[src/rtl/approx_mult_pkg.sv]
// Shared widths and the compensation-term function for the approximate multiplier.
package approx_mult_pkg;

   localparam int unsigned APPROX_N_DEF  = 8;
   localparam int unsigned APPROX_PROD_W = 2 * APPROX_N_DEF;
   localparam int unsigned APPROX_ERR_W  = APPROX_PROD_W + 1;
   localparam int unsigned APPROX_MAX_W  = 32;

   // Count of dropped-row bits landing at weight >= 2^n, plus one if any dropped bit sits at 2^(n-1).
   function automatic int unsigned approx_comp(input logic [APPROX_MAX_W-1:0] x_lo,
                                               input logic [APPROX_MAX_W-1:0] y,
                                               input int unsigned             n,
                                               input int unsigned             l);
      int unsigned sum;
      logic        any_hi;
      sum    = 0;
      any_hi = 1'b0;
      for (int unsigned i = 0; i < APPROX_MAX_W; i++) begin
         if (i < l) begin
            for (int unsigned j = 0; j < APPROX_MAX_W; j++) begin
               if (j < n) begin
                  if (i + j >= n) sum = sum + 32'(x_lo[i] & y[j]);
                  if (i + j == n - 1) any_hi = any_hi | (x_lo[i] & y[j]);
               end
            end
         end
      end
      return sum + 32'(any_hi);
   endfunction

endpackage

[src/rtl/approx_mult_comp.sv]
// Combinational compensation generator for the truncated low rows of x.
module approx_mult_comp
   import approx_mult_pkg::*;
#(
   parameter int unsigned N = APPROX_N_DEF,
   parameter int unsigned L = 2
) (
   input  logic [N-1:0] x_i,
   input  logic [N-1:0] y_i,
   output logic [N-1:0] comp_o
);

   localparam logic [N-1:0] LO_MASK = {N{1'b1}} >> (N - L);

   always_comb begin
      comp_o = N'(approx_comp(APPROX_MAX_W'(x_i & LO_MASK), APPROX_MAX_W'(y_i), N, L));
   end

endmodule

[src/rtl/approx_mult_pipe.sv]
// Two-stage pipelined N x N approximate/exact multiplier with valid/ready on both sides.
// Optional error monitor (err_last, err_acc, txn_cnt) enabled by APPROX_MULT_ERR_MON_EN.
module approx_mult_pipe
   import approx_mult_pkg::*;
#(
   parameter int unsigned N         = APPROX_N_DEF,
   parameter int unsigned L         = 2,
   parameter int unsigned ERR_ACC_W = 32
) (
   input  logic                 clk,
   input  logic                 rst,
   input  logic                 in_valid,
   output logic                 in_ready,
   input  logic [N-1:0]         x,
   input  logic [N-1:0]         y,
   input  logic                 approx_en,
   output logic                 out_valid,
   input  logic                 out_ready,
   output logic [2*N-1:0]       z
`ifdef APPROX_MULT_ERR_MON_EN
   ,
   output logic signed [2*N:0]  err_last,
   output logic [ERR_ACC_W-1:0] err_acc,
   output logic [ERR_ACC_W-1:0] txn_cnt
`endif
);

   localparam int unsigned  PROD_W  = 2 * N;
   localparam logic [N-1:0] LO_MASK = {N{1'b1}} >> (N - L);

   if (L >= N || ERR_ACC_W == 0) begin : g_bad_params
      $error("approx_mult_pipe: need L < N and ERR_ACC_W > 0");
   end

   logic              s1_valid_q, s1_valid_d;
   logic [PROD_W-1:0] kept_q, kept_d;
   logic [PROD_W-1:0] lo_q, lo_d;
   logic [N-1:0]      comp_q, comp_d;
   logic              mode_q, mode_d;
   logic              out_valid_q, out_valid_d;
   logic [PROD_W-1:0] z_q, z_d;

   logic              s2_adv_c, s1_adv_c, in_xfer_c;
   logic [N-1:0]      comp_c;
   logic [PROD_W-1:0] kept_sh_c, exact_c, approx_c, z_new_c;

   approx_mult_comp #(.N(N), .L(L)) u_comp (
      .x_i    (x),
      .y_i    (y),
      .comp_o (comp_c)
   );

   // Handshake plus both stage datapaths; stage 1 keeps the partial sums, stage 2 assembles z.
   always_comb begin
      s2_adv_c  = !out_valid_q || out_ready;
      s1_adv_c  = !s1_valid_q || s2_adv_c;
      in_xfer_c = in_valid && s1_adv_c;
      kept_sh_c = kept_q << L;
      exact_c   = kept_sh_c + lo_q;
      approx_c  = kept_sh_c + (PROD_W'(comp_q) << N);
      z_new_c   = mode_q ? approx_c : exact_c;

      s1_valid_d  = s1_valid_q;
      kept_d      = kept_q;
      lo_d        = lo_q;
      comp_d      = comp_q;
      mode_d      = mode_q;
      out_valid_d = out_valid_q;
      z_d         = z_q;

      if (s1_adv_c) s1_valid_d = in_valid;
      if (in_xfer_c) begin
         kept_d = PROD_W'(x >> L) * PROD_W'(y);
         lo_d   = PROD_W'(x & LO_MASK) * PROD_W'(y);
         comp_d = comp_c;
         mode_d = approx_en;
      end

      if (s2_adv_c) out_valid_d = s1_valid_q;
      if (s2_adv_c && s1_valid_q) z_d = z_new_c;
   end

   always_ff @(posedge clk) begin
      if (rst) begin
         s1_valid_q  <= 1'b0;
         kept_q      <= '0;
         lo_q        <= '0;
         comp_q      <= '0;
         mode_q      <= 1'b0;
         out_valid_q <= 1'b0;
         z_q         <= '0;
      end else begin
         s1_valid_q  <= s1_valid_d;
         kept_q      <= kept_d;
         lo_q        <= lo_d;
         comp_q      <= comp_d;
         mode_q      <= mode_d;
         out_valid_q <= out_valid_d;
         z_q         <= z_d;
      end
   end

   assign in_ready  = s1_adv_c;
   assign out_valid = out_valid_q;
   assign z         = z_q;

`ifdef APPROX_MULT_ERR_MON_EN
   localparam int unsigned ERR_W = PROD_W + 1;
   localparam int unsigned SUM_W = ((ERR_ACC_W > ERR_W) ? ERR_ACC_W : ERR_W) + 1;
   localparam logic [ERR_ACC_W-1:0] ACC_MAX = '1;

   logic signed [ERR_W-1:0] err_last_q, err_last_d;
   logic [ERR_ACC_W-1:0]    err_acc_q, err_acc_d;
   logic [ERR_ACC_W-1:0]    txn_cnt_q, txn_cnt_d;
   logic [ERR_W-1:0]        err_abs_c;
   logic [SUM_W-1:0]        acc_sum_c;

   // Error word travels with z; accumulator and count advance only on output transfers.
   always_comb begin
      err_last_d = err_last_q;
      err_acc_d  = err_acc_q;
      txn_cnt_d  = txn_cnt_q;
      err_abs_c  = err_last_q[ERR_W-1] ? ERR_W'(-err_last_q) : ERR_W'(err_last_q);
      acc_sum_c  = SUM_W'(err_acc_q) + SUM_W'(err_abs_c);

      if (s2_adv_c && s1_valid_q) err_last_d = ERR_W'(exact_c) - ERR_W'(z_new_c);
      if (out_valid_q && out_ready) begin
         err_acc_d = (acc_sum_c > SUM_W'(ACC_MAX)) ? ACC_MAX : ERR_ACC_W'(acc_sum_c);
         if (txn_cnt_q != ACC_MAX) txn_cnt_d = txn_cnt_q + ERR_ACC_W'(1);
      end
   end

   always_ff @(posedge clk) begin
      if (rst) begin
         err_last_q <= '0;
         err_acc_q  <= '0;
         txn_cnt_q  <= '0;
      end else begin
         err_last_q <= err_last_d;
         err_acc_q  <= err_acc_d;
         txn_cnt_q  <= txn_cnt_d;
      end
   end

   assign err_last = err_last_q;
   assign err_acc  = err_acc_q;
   assign txn_cnt  = txn_cnt_q;
`endif

endmodule

[config.mk]
export PLATFORM = ihp-sg13g2
export DESIGN_NAME = approx_mult_pipe
export DESIGN_NICKNAME = d
export VERILOG_FILES = /design/src/rtl/approx_mult_pkg.sv /design/src/rtl/approx_mult_comp.sv /design/src/rtl/approx_mult_pipe.sv
export SDC_FILE = /design/constraint.sdc
export NUM_CORES = 1
export LEC_CHECK = 0
export ABC_AREA = 1
export BUFFER_PORTS_ARGS = -buffer_cell sg13g2_buf_2
export CAP_MARGIN = 20
export CORE_UTILIZATION = 40
export CTS_CLUSTER_DIAMETER = 80
export DETAILED_ROUTE_END_ITERATION = 10
export PLACE_DENSITY_LB_ADDON = 0.15
export SLEW_MARGIN = 0
export SYNTH_ARGS = -nofsm -noshare
export SYNTH_HDL_FRONTEND = slang
export SYNTH_SLANG_ARGS = --single-unit
[constraint.sdc]
create_clock -name clk -period 2.2 [get_ports clk]
set_input_delay 0.11 -clock clk [delete_from_list [all_inputs] [get_ports clk]]
set_output_delay 0.11 -clock clk [all_outputs]
set_load 0.01 [all_outputs]
* Word-level counts from Yosys, hierarchy flattened
Cells that the tools add are included.
Cells by class: add/sub/neg operators 3, multiply operators 2, muxes and demuxes 1, bitwise gates (word level) 4, reduce and logical (&&, ||, !) cells 6
Operator list (count):
- 16-bit adder | 2
- 16-bit two-way mux | 1
- 6-bit by 8-bit multiplier with 14-bit output | 1
- 2-bit by 8-bit multiplier with 10-bit output | 1
- 1-bit AND | 3
- 1-bit by 1-bit adder with 2-bit output | 1
- 1-bit logical AND | 2
- 1-bit logical NOT | 2
- 1-bit logical OR | 2
- 1-bit OR | 1
Word-level totals: register bits after elaboration 57, input bits 21, output and inout port bits 18, logic and storage cells 23

* Longest topological paths before layout
Gate-level depths: netlist (run 1).
word-level depth 4, mapped depth 26, mapped depth without buffers 25

* Modules after synthesis
A second synthesis (run 1) with hierarchy kept.
Second synthesis, totals: cells, all modules 727, area total of the unflattened synthesis 8732.5 um2
By module, submodules not included:
- approx_mult_pipe | instances 1, cells each 711, area each 8601.9 um2, seq. area each 2498.4 um2
- approx_mult_comp | instances 1, cells each 16, area each 130.6 um2, seq. area each 0.0 um2

* Worst setup path after synthesis (run 1)
No wires, ideal clock.
kind input to register, start point input x[4], end point register kept_q[11], setup time 0.118 ns, data arrival time 1.593 ns, data required time 2.082 ns, slack 0.489 ns, stages 21, path buffers 1, path through buf_8 > nand2_1 > xnor2_1 > xnor2_1 > xnor2_1 > xor2_1 > nand2b_1 > nand2_2 > nor2_1 > nand2_1 > nand2_1 > nand2_2 > nand2_2 > nand2_2 > nand2_2 > nand3_1 > nand2_2 > nand2_2 > nand2_2 > nor2b_2 > nor2b_2
On the way: longest elaborated chain between the ends 1
Ends and longest elaborated chain:
- start, declared | RTL line approx_mult_pipe.sv:14 | input logic [N-1:0] x,
- 6-bit by 8-bit multiplier with 14-bit output | RTL line approx_mult_pipe.sv:73 | kept_d = PROD_W'(x >> L) * PROD_W'(y);
- end signal, assigned | RTL line approx_mult_pipe.sv:94 | kept_q <= kept_d;
- end, declared | RTL line approx_mult_pipe.sv:36 | logic [PROD_W-1:0] kept_q, kept_d;
Every way passes these cells. A chain may end at the register's enable or synchronous reset.

* Final worst setup path (run 1)
start point register kept_q[1], end point register z_q[15] (netlist: z[15])
On the way: longest elaborated chain between the ends 2, elaborated cells on any way between the ends 3, classes of those cells add/sub (2); mux (1)
Ends and longest elaborated chain:
- 16-bit adder, on equally long branches | RTL line approx_mult_pipe.sv:59, approx_mult_pipe.sv:60
- 16-bit two-way mux * | RTL line approx_mult_pipe.sv:61 | z_new_c = mode_q ? approx_c : exact_c;
- end signal, assigned | RTL line approx_mult_pipe.sv:99 | z_q <= z_d;
- end, declared | RTL line approx_mult_pipe.sv:41 | logic [PROD_W-1:0] z_q, z_d;
Mark *: on every way between the ends. The rest lies on a longest branch, timed or not.

==> summary.txt, run 1 <==
Detailed routing
  – Metal3 wire length: between 5000 and 6000 µm
  – Routed vias/inst: about 5.4
  – Metal2 WL: between 7000 and 8000 µm
  – 1st-pass router iterations: 4
  – Via count: between 3,000 and 4,000
  – 1st-iter DRT viols: 144
  – DRC: 0
  – Metal4 Routed Length: approximately 84 µm
  – Routed wire per std cell: 18.56 µm
  – Final ANT Viol Nets: 0
  – Post-Route WL: between 10,000 and 15,000 µm

Power and ir drop
  – Clock share of power: 14.6%
  – PD cells: 287.0 mW/mm²
  – Sw Share: just under 30%
  – Design Power: 2.339 mW
  – Sequential power share: 53.1%
  – Net Sw Power: slightly below 0.7 mW
  – Comb power frac: 32.3%
  – Leakage: between 600 and 700 nW
  – Max VDD drop: 6.261 mV
  – P_int: roughly 1.7 mW

Critical path
  – Worst path bufs/invs: 0
  – Critical Path Source: kept_q[1]
  – CP top delay family: simple AND/OR/NAND/NOR gates
  – Required @ worst endpoint: 2.31 ns
  – RR Startpoint: kept_q[1]
  – Crit path max fanout: 4
  – Kind of critical path: reg -> reg
  – Worst path max stage delay: between 0.2 and 0.25 ns
  – Cell Chain, Critical Path: xnor2_1, nor2_1, a21oi_1, nor2_1, a21oi_1, nand2_1, nand2_1, a21oi_2, a21oi_1, nor2b_2, nand2_1, nand3_1, nand3_1, nor2_2, nand3_1, xor2_1, a21oi_1
  – Critical path capture point type: register
  – Startpoint class of the critical path: register
  – Worst EP arrival: between 1.5 and 2 ns
  – Crit-path most repeated cell: a21oi_1
  – R2R setup slack: about 0.32 ns
  – CP max stage cell: dfrbpq_1

Place
  – IO Port Bufs: 38
  – Dpl cell area: ~0.008 mm²
  – GPL Wtd Cong: approximately 0.47
  – HPWL Detailed: 10,820 µm

Global route
  – Pin count of the biggest net entering global routing: 9
  – Total track usage: between 5 and 6%
  – First-pass GRT wire length: roughly 22,000 µm
  – Vias in the first global route: a little under 4,000
  – Antenna violations before repair: 0
  – GRT Residual Overflow: 0

Timing
  – Hold WS: 0.07881 ns
  – Max-fanout violation count: 0
  – Final setup TNS: 0 ns
  – Fin crit period: around 1.9 ns
  – Measured slew at the worst slew-check pin: between 0.2 and 0.3 ns
  – Fin. max-slew vios: 0
  – Tcrit/Tclk final: around 86%
  – Fmax: ~530 MHz
  – Setup violators final: 0
  – Final clock skew: between 0.004 and 0.005 ns
  – Hold Fails Final Rpt: 0
  – RSZ-0062 raised after global routing: false
  – Worst slew margin: 88.06%

Layout
  – Most common library cell in the layout ignoring fill and taps: nand2_1
  – Final net count: approximately 730
  – Layout cell share with drive strength beyond 1: around an eighth
  – Ant diodes: 0
  – Area delta synth->final: 6.800%
  – Final Util: between 40% and 50%
  – Fin area: 0.008150 mm²
  – Most frequent cells in the layout: 117 x nand2_1, 76 x a21oi_1, 65 x inv_1, 58 x nor2_1, 55 x o21ai_1

Synthesis
  – Synth top area share: approximately 29%
  – Synthesized area per cell: 12.17 µm²
  – Synth area leaders: dfrbpq_1 29%, nand2_1 11%, xnor2_1 9.9%
  – Top_reg_cell synth: dfrbpq_1
  – Synth unique cells: 29
  – Synth warnings: 1
  – FF+latch count, synth: 45
  – Area leader, netlist: dfrbpq_1
  – Netlist Area Pre-Place: between 0.007 and 0.008 mm²
  – Post-synthesis sequential area ratio: between 20% and 30%
  – Post-synthesis cell count: approximately 630

Clock tree
  – CTS tree: built
  – Root Driver: buf_4
  – H-tree levels: 3
  – Clk Latency, worst-skew pair: 0.23 ns
  – Sink Count: between 40 and 50
  – CTS Buffer Depth: 2
  – Hold_buf cts: 0
  – Setup Buffers After CTS: 0
  – Clock-pin slew on the worst setup and hold paths: 0.05 ns
  – Total CTS buffers: 9
  – Number of cells upsized or downsized after cts: 0

Floorplanning
  – Initial core utilization: 40.71%
  – Die area: 0.02997 mm²
  – Tapcell Cnt: 0
  – Core ar.: roughly 0.019 mm²
  – Die Y: 173.1 µm
  – Row cnt: 36
  – I/O Pins: 39
  – Die X: between 150 and 200 µm

Hold path
  – Hold Crit Start: in_valid
  – Type of the tightest min-delay check: in -> reg

Status
  – Status: finished clean

Flow run
  – Max cap viols: 0
-- metrics by stage --
stage               instances  setup slack, ns
CTS                       711           0.2855
finish                    711           0.3176
global placement          699           0.2182
global route              711          0.03732
detailed placement        699           0.1600
floorplan                 671           0.4893
-- logic make-up after synthesis --
| kind of cell | Yosys count | synth area share [%] |
|---|---|---|
| AO/OA/AOI/OAI | 139 | 16.95 |
| AND/OR/NAND/NOR | 272 | 29.27 |
| XOR/XNOR | 76 | 14.46 |
| other | 1 | 0.09510 |
| buffers and inverters | 94 | 10.34 |
| flip-flops | 45 | 28.89 |
-- worst register-to-register path, delay by kind of cell, from the launching register on --
family          cells  stage delay, ns
simple gates       10            0.86
flops               1            0.23
xor+xnor            2            0.26
compound gates      5            0.42
-- power groups by stage --
stage / Sequential (mW) / Combinational, mW / Clock [mW]
final: 1.24 / 0.755 / 0.342
after CTS: 1.24 / 0.758 / 0.355
after global routing: 1.25 / 0.853 / 0.383
after detailed placement: 1.26 / 0.755 / 0
after floorplan: 1.25 / 0.639 / 0
after global placement: 1.26 / 0.740 / 0
-- sequential cells by signal, indices dropped and copies added, names as in the netlist --
register	flops
z	16
kept_q	14
lo_q	10
comp_q	2
mode_q	1
out_valid	1
s1_valid_q	1
-- synthesized netlist by cell type (12+ instances only) --
library cell and n:
nand3_1 24, buf_1 17, nor2b_1 12, inv_1 62, nand2_2 27, nand2_1 117, a21oi_1 76, xor2_1 24
xnor2_1 52, nor2_1 58, nand2b_1 14, dfrbpq_1 45, o21ai_1 55
-- metal layers --
layer   share of wire (%)  track usage (%)
Metal3                 45            9.672
Metal4               0.64                0
Metal2                 54            14.91
Metal5                  0                0
-- final timing paths --
kind	end	cells past startpoint
hold reg to reg	z[7]	2
hold / removal	s1_valid_q	3
setup / recovery	z[15]	17
setup reg to reg	z[15]	17
-- area by class of cell --
cell class	count	area [µm²]
Fill cell	1245	10600
Multi-Input combinational cell	487	4630
Sequential cell	45	2205
Timing Repair Buffer	59	497.1
Inverter	63	344.7
Tie cell	45	326.6
Clock buffer	9	130.6
Clock inverter	3	16.33
Note: power is estimated with default switching activity, not from simulation.
==> inputs of run 2 (changes only) <==
REMOVE_ABC_BUFFERS = 1   (was unset)
==> summary.txt, run 2 (synthesis gave the netlist of run 1 again) <==
Status
  – Status: finished clean

Timing
  – Final clock skew: 0.005788 ns
  – Setup violators final: 0
  – Fin crit period: between 1.5 and 2 ns
  – Measured slew at the worst slew-check pin: a little under 0.3 ns
  – Fin. max-slew vios: 0
  – RSZ-0062 raised after global routing: false
  – Max-fanout violation count: 0
  – Tcrit/Tclk final: 85.24%
  – Fmax: 533.3 MHz
  – Hold Fails Final Rpt: 0
  – Worst slew margin: between 80% and 90%
  – Final setup TNS: 0 ns

Critical path
  – Worst path bufs/invs: 0
  – Critical Path Source: kept_q[1]
  – Cell Chain, Critical Path: xnor2_1, nor2_1, a21oi_1, nor2_1, a21oi_1, nand2_1, nand2_1, a21oi_2, a21oi_1, nor2b_2, nand2_1, nand3_1, nand3_1, nor2_2, nand3_1, xor2_1, a21oi_1
  – Crit-path most repeated cell: a21oi_1
  – RR Startpoint: kept_q[1]
  – CP top delay family: simple AND/OR/NAND/NOR gates
  – Worst path max stage delay: roughly 0.22 ns
  – Required @ worst endpoint: about 2.3 ns
  – Crit path max fanout: 4
  – CP max stage cell: dfrbpq_1
  – Startpoint class of the critical path: register
  – Critical path capture point type: register
  – Kind of critical path: reg -> reg
  – Worst EP arrival: ~2 ns

Clock tree
  – H-tree levels: 3
  – Root Driver: buf_4
  – Total CTS buffers: 9
  – Hold_buf cts: 0
  – CTS Buffer Depth: 2
  – CTS tree: built
  – Number of cells upsized or downsized after cts: 0
  – Clk Latency, worst-skew pair: about 0.23 ns
  – Sink Count: 45
  – Clock-pin slew on the worst setup and hold paths: about 0.05 ns
  – Setup Buffers After CTS: 0

Floorplanning
  – Die Y: 173.1 µm
  – Die area: roughly 0.03 mm²
  – Initial core utilization: between 40 and 50%
  – Row cnt: 36
  – I/O Pins: 39
  – Die X: between 150 and 200 µm
  – Tapcell Cnt: 0
  – Core ar.: about 0.019 mm²

Layout
  – Area delta synth->final: 6.800%
  – # fillers: roughly 1,200
  – Most common library cell in the layout ignoring fill and taps: nand2_1
  – Layout cell share with drive strength beyond 1: 12.52%
  – Max reg flops: 16
  – Ant diodes: 0
  – Most frequent cells in the layout: 117 x nand2_1, 76 x a21oi_1, 65 x inv_1, 58 x nor2_1, 55 x o21ai_1
  – Final net count: around 730

Power and ir drop
  – Leakage: 683.9 nW
  – Max VDD drop: roughly 3.7 mV
  – PD cells: about 290 mW/mm²
  – Design Power: ~2.3 mW

Place
  – GPL Wtd Cong: roughly 0.5
  – HPWL Detailed: ~11,000 µm
  – IO Port Bufs: 38

Global route
  – Pin count of the biggest net entering global routing: 9
  – Vias in the first global route: 3,841
  – GRT Residual Overflow: 0
  – Total track usage: 5.925%
  – Antenna violations before repair: 0
  – First-pass GRT wire length: 21,520 µm

Detailed routing
  – DRC: 0
  – Final ANT Viol Nets: 0
  – Via count: around 3,800
  – Routed wire per std cell: 18.04 µm
  – Routed vias/inst: between 5 and 6
  – 1st-iter DRT viols: ~160
  – Post-Route WL: between 10,000 and 15,000 µm
  – 1st-pass router iterations: 4

Hold path
  – Hold Crit Start: in_valid
  – Type of the tightest min-delay check: in -> reg

Flow run
  – Max cap viols: 0
==> run 2: final cells by class <==
cell class	instances	area (µm²)	area share [%]
tie cells	45	326.6	4.007
flip-flops and latches	45	2205	27.05
multi-input cells	487	4630	56.81
repair buffers	59	497.1	6.100
inverters	63	344.7	4.230
clock buffers	9	130.6	1.603
clock inverters	3	16.33	0.2004
==> run 2: path summary, 6_finish.rpt <==
path	to	slack [ns]	cells past startpoint
worst min register to register	z[6]	0.31	2
worst max register to register	z[15]	0.32	17
worst min-delay path	s1_valid_q	0.08	3
worst max-delay path	z[15]	0.32	17
==> run 2: worst register-to-register path: cells and delay by family, from the launching register on <==
kind	cells	stage delay, ns
flops	1	0.22
compound gates	5	0.42
xor+xnor	2	0.24
simple gates	10	0.87
==> run 2: report_power, final <==
group / total (mW) / switching, mW / internal (mW)
registers: 1.24 / 0.0424 / 1.20
logic: 0.749 / 0.439 / 0.309
clock network: 0.335 / 0.180 / 0.154
total: 2.33 / 0.661 / 1.66
==> run 2: per-stage QoR <==
stage	util (%)	instance area (µm²)	hold WS (ns)	instances	setup slack, ns
final	43.48	8150	0.07563	711	0.3248
after global routing	43.48	8150	0.07475	711	0.07832
after CTS	43.48	8150	0.06472	711	0.3063
after detailed placement	42.69	8003	0.2995	699	0.1875
after global placement	42.69	8003	0.2951	699	0.2132
after floorplan	-	7506	0.1627	640	0.09113
==> run 2: routing by layer <==
metal	global-route usage, %	vias to the layer above	wire (µm)
Metal5	0	-	7
Metal3	9.615	33	5854
Metal1	-	2132	-
Metal4	0	3	149
Metal2	14.64	1632	6813
==> inputs of run 3 (changes only) <==
CTS_CLUSTER_DIAMETER = 60   (was 80)
SYNTH_HIERARCHICAL = 1   (was unset)
clock period = 1.93 ns   (was 2.2 ns; I/O delays follow)
==> summary.txt, run 3 <==
Detailed routing
  – Via count: 4,437
  – Final ANT Viol Nets: 0
  – 1st-pass router iterations: 4
  – Routed vias/inst: 5.365
  – DRC: 0
  – 1st-iter DRT viols: between 150 and 200
  – Post-Route WL: about 15,000 µm
  – Routed wire per std cell: around 18 µm

Clock tree
  – Clk Latency, worst-skew pair: between 0.15 and 0.2 ns
  – H-tree levels: 3
  – CTS Buffer Depth: 2
  – Hold_buf cts: 0
  – Total CTS buffers: 9
  – CTS tree: built
  – Clock-pin slew on the worst setup and hold paths: 0.03 ns
  – Sink Count: ~50
  – Root Driver: buf_8

Power and ir drop
  – Comb power frac: ~28%
  – P_int: about 2.2 mW
  – Max VDD drop: ~23 mV
  – Net Sw Power: between 0.8 and 0.9 mW
  – Sequential power share: just over 50%
  – Clock share of power: between 20% and 30%
  – Sw Share: a little over a quarter
  – Leakage: ~760 nW
  – PD cells: 326.6 mW/mm²
  – Design Power: about 3.1 mW

Timing
  – Measured slew at the worst slew-check pin: around 0.27 ns
  – Setup violators final: 0
  – Max-fanout violation count: 0
  – Final setup TNS: 0 ns
  – Hold Fails Final Rpt: 0
  – Worst slew margin: approximately 90%
  – Final clock skew: 0.001853 ns
  – Fin. max-slew vios: 0
  – Fmax: between 500 and 600 MHz
  – Tcrit/Tclk final: between 90% and 100%
  – Hold WS: 0.1370 ns
  – Fin crit period: 1.760 ns
  – RSZ-0062 raised after global routing: false

Synthesis
  – Synth top area share: 28.61%
  – Synth area leaders: dfrbpq_1 29%, nand2_1 12%, a21oi_1 8.7%
  – Top_reg_cell synth: dfrbpq_1
  – Post-synthesis sequential area ratio: between 20% and 30%
  – Commonest cells post-synth: 147 x nand2_1, 84 x a21oi_1, 65 x inv_1
  – Post-synthesis cell count: approximately 730
  – Count leader, synth: nand2_1
  – Netlist Area Pre-Place: a little under 0.009 mm²
  – Synthesized area per cell: between 10 and 15 µm²
  – FF+latch count, synth: 51
  – Synth warnings: 4
  – Area leader, netlist: dfrbpq_1
  – Synth unique cells: 32

Floorplanning
  – Tapcell Cnt: 0
  – Die Y: between 150 and 200 µm
  – Die area: between 0.03 and 0.04 mm²
  – I/O Pins: 39
  – Core ar.: ~0.021 mm²
  – Die X: around 180 µm
  – Row cnt: 38
  – Initial core utilization: 41.26%

Global route
  – GRT Residual Overflow: 0
  – Vias in the first global route: 4,513
  – Total track usage: 6.274%
  – Antenna violations before repair: 0
  – Pin count of the biggest net entering global routing: 9
  – First-pass GRT wire length: 25,320 µm

Layout
  – Fin area: 0.009433 mm²
  – Max reg flops: 16
  – Final net count: 845
  – Final Util: between 40% and 50%
  – Layout cell share with drive strength beyond 1: between 10% and 20%
  – # fillers: around 1,400
  – Most common library cell in the layout ignoring fill and taps: nand2_1
  – Most frequent cells in the layout: 147 x nand2_1, 84 x a21oi_1, 70 x inv_1, 63 x o21ai_1
  – Register area: ~0.0025 mm²
  – Area delta synth->final: 8.020%
  – Area of the multi-input gates: approximately 0.0053 mm²
  – Ant diodes: 0

Hold path
  – Type of the tightest min-delay check: in -> reg
  – Hold Crit Start: approx_en

Place
  – GPL Wtd Cong: ~0.49
  – IO Port Bufs: 38
  – HPWL Detailed: between 10,000 and 15,000 µm
  – Dpl cell area: just over 0.009 mm²

Critical path
  – Startpoint class of the critical path: input port
  – RR Startpoint: lo_q[3]
  – Critical path capture point type: register
  – Worst EP arrival: 1.81 ns
  – Crit path max fanout: 8
  – Required @ worst endpoint: 1.98 ns
  – Kind of critical path: in -> reg
  – Critical Path Source: x[7]

Status
  – Status: finished clean

Flow run
  – Max cap viols: 0
## run 3: cell count changes after synthesis, sizes merged, moves of 6 or more
| cell | before | now |
|---|---|---|
| nand2 | 144 | 197 |
| nand3 | 24 | 40 |
| inv | 63 | 74 |
| buf | 31 | 40 |
| xnor2 | 52 | 43 |
| nor2 | 63 | 55 |
| o21ai | 55 | 63 |
| a21oi | 81 | 88 |
| dfrbpq | 45 | 51 |
| nor2b | 15 | 9 |
## run 3: final timing paths
check             slack [ns]    endpoint  depth (start not counted)
hold / removal          0.14      mode_q                          3
setup reg to reg        0.23       z[15]                         16
setup / recovery        0.17  kept_q[11]                         20
hold reg to reg         0.30   comp_q[2]                          2
## run 3: layout make-up
| class | count | share of cell area (%) |
|---|---|---|
| multi-input combinational | 560 | 55.84 |
| sequential | 51 | 26.49 |
| timing repair buffer | 71 | 6.232 |
| clock inverter | 5 | 0.2885 |
| tie | 57 | 4.385 |
| inverter | 74 | 4.520 |
| clock buffer | 9 | 2.250 |
## run 3: metal layers
layer	vias up	global-route usage, %	wire, µm
Metal5	-	0	0
Metal1	2490	-	-
Metal2	1906	15.37	7905
Metal3	41	10.26	6887
Metal4	0	0	162
## run 3: power groups by stage
| stage | combinational [mW] | clock, mW | sequential, mW |
|---|---|---|---|
| finish | 0.870 | 0.616 | 1.60 |
| detailed placement | 0.867 | 0 | 1.61 |
| floorplan | 0.672 | 0 | 1.60 |
| CTS | 0.870 | 0.638 | 1.60 |
| global route | 0.985 | 0.684 | 1.61 |
| global placement | 0.852 | 0 | 1.61 |
## run 3: timing repair
action,CTS,global route
endpoints found under the setup margin,0,4
setup buffers,0,3
gates resized for setup,0,2
endpoints found under the hold margin,0,0
## run 3: worst max-delay path: stages
cell and delay (ns):
buf_2 0.13, nand2_1 0.14, nand2_2 0.08, nand3_1 0.14, nand2_1 0.07, nand2_1 0.09
nand2_2 0.05, nand2_1 0.08, nand2_2 0.05, nand2_1 0.08, nand2_2 0.04, nand2_1 0.05
o21ai_1 0.06, nand2b_1 0.13, nand2_2 0.08, nor2_2 0.09, nand2_2 0.07, a21oi_1 0.09
xnor2_1 0.11, a21oi_1 0.08
## run 3: kinds of logic after synthesis
logic type,Yosys count,share of synthesized area [%]
other cells,2,0.1662
simple gates,335,32.23
xor+xnor,67,11.14
buf+inv,114,10.99
flops,51,28.61
compound gates,158,16.87
## run 3: through the flow
step	worst slack, ns	cells
6_report	0.1705	827
5_1_grt	0.001145	827
4_1_cts	0.1234	824
3_5_place_dp	0.0008140	810
3_3_place_gp	0.07539	810
2_1_floorplan	0.3390	742
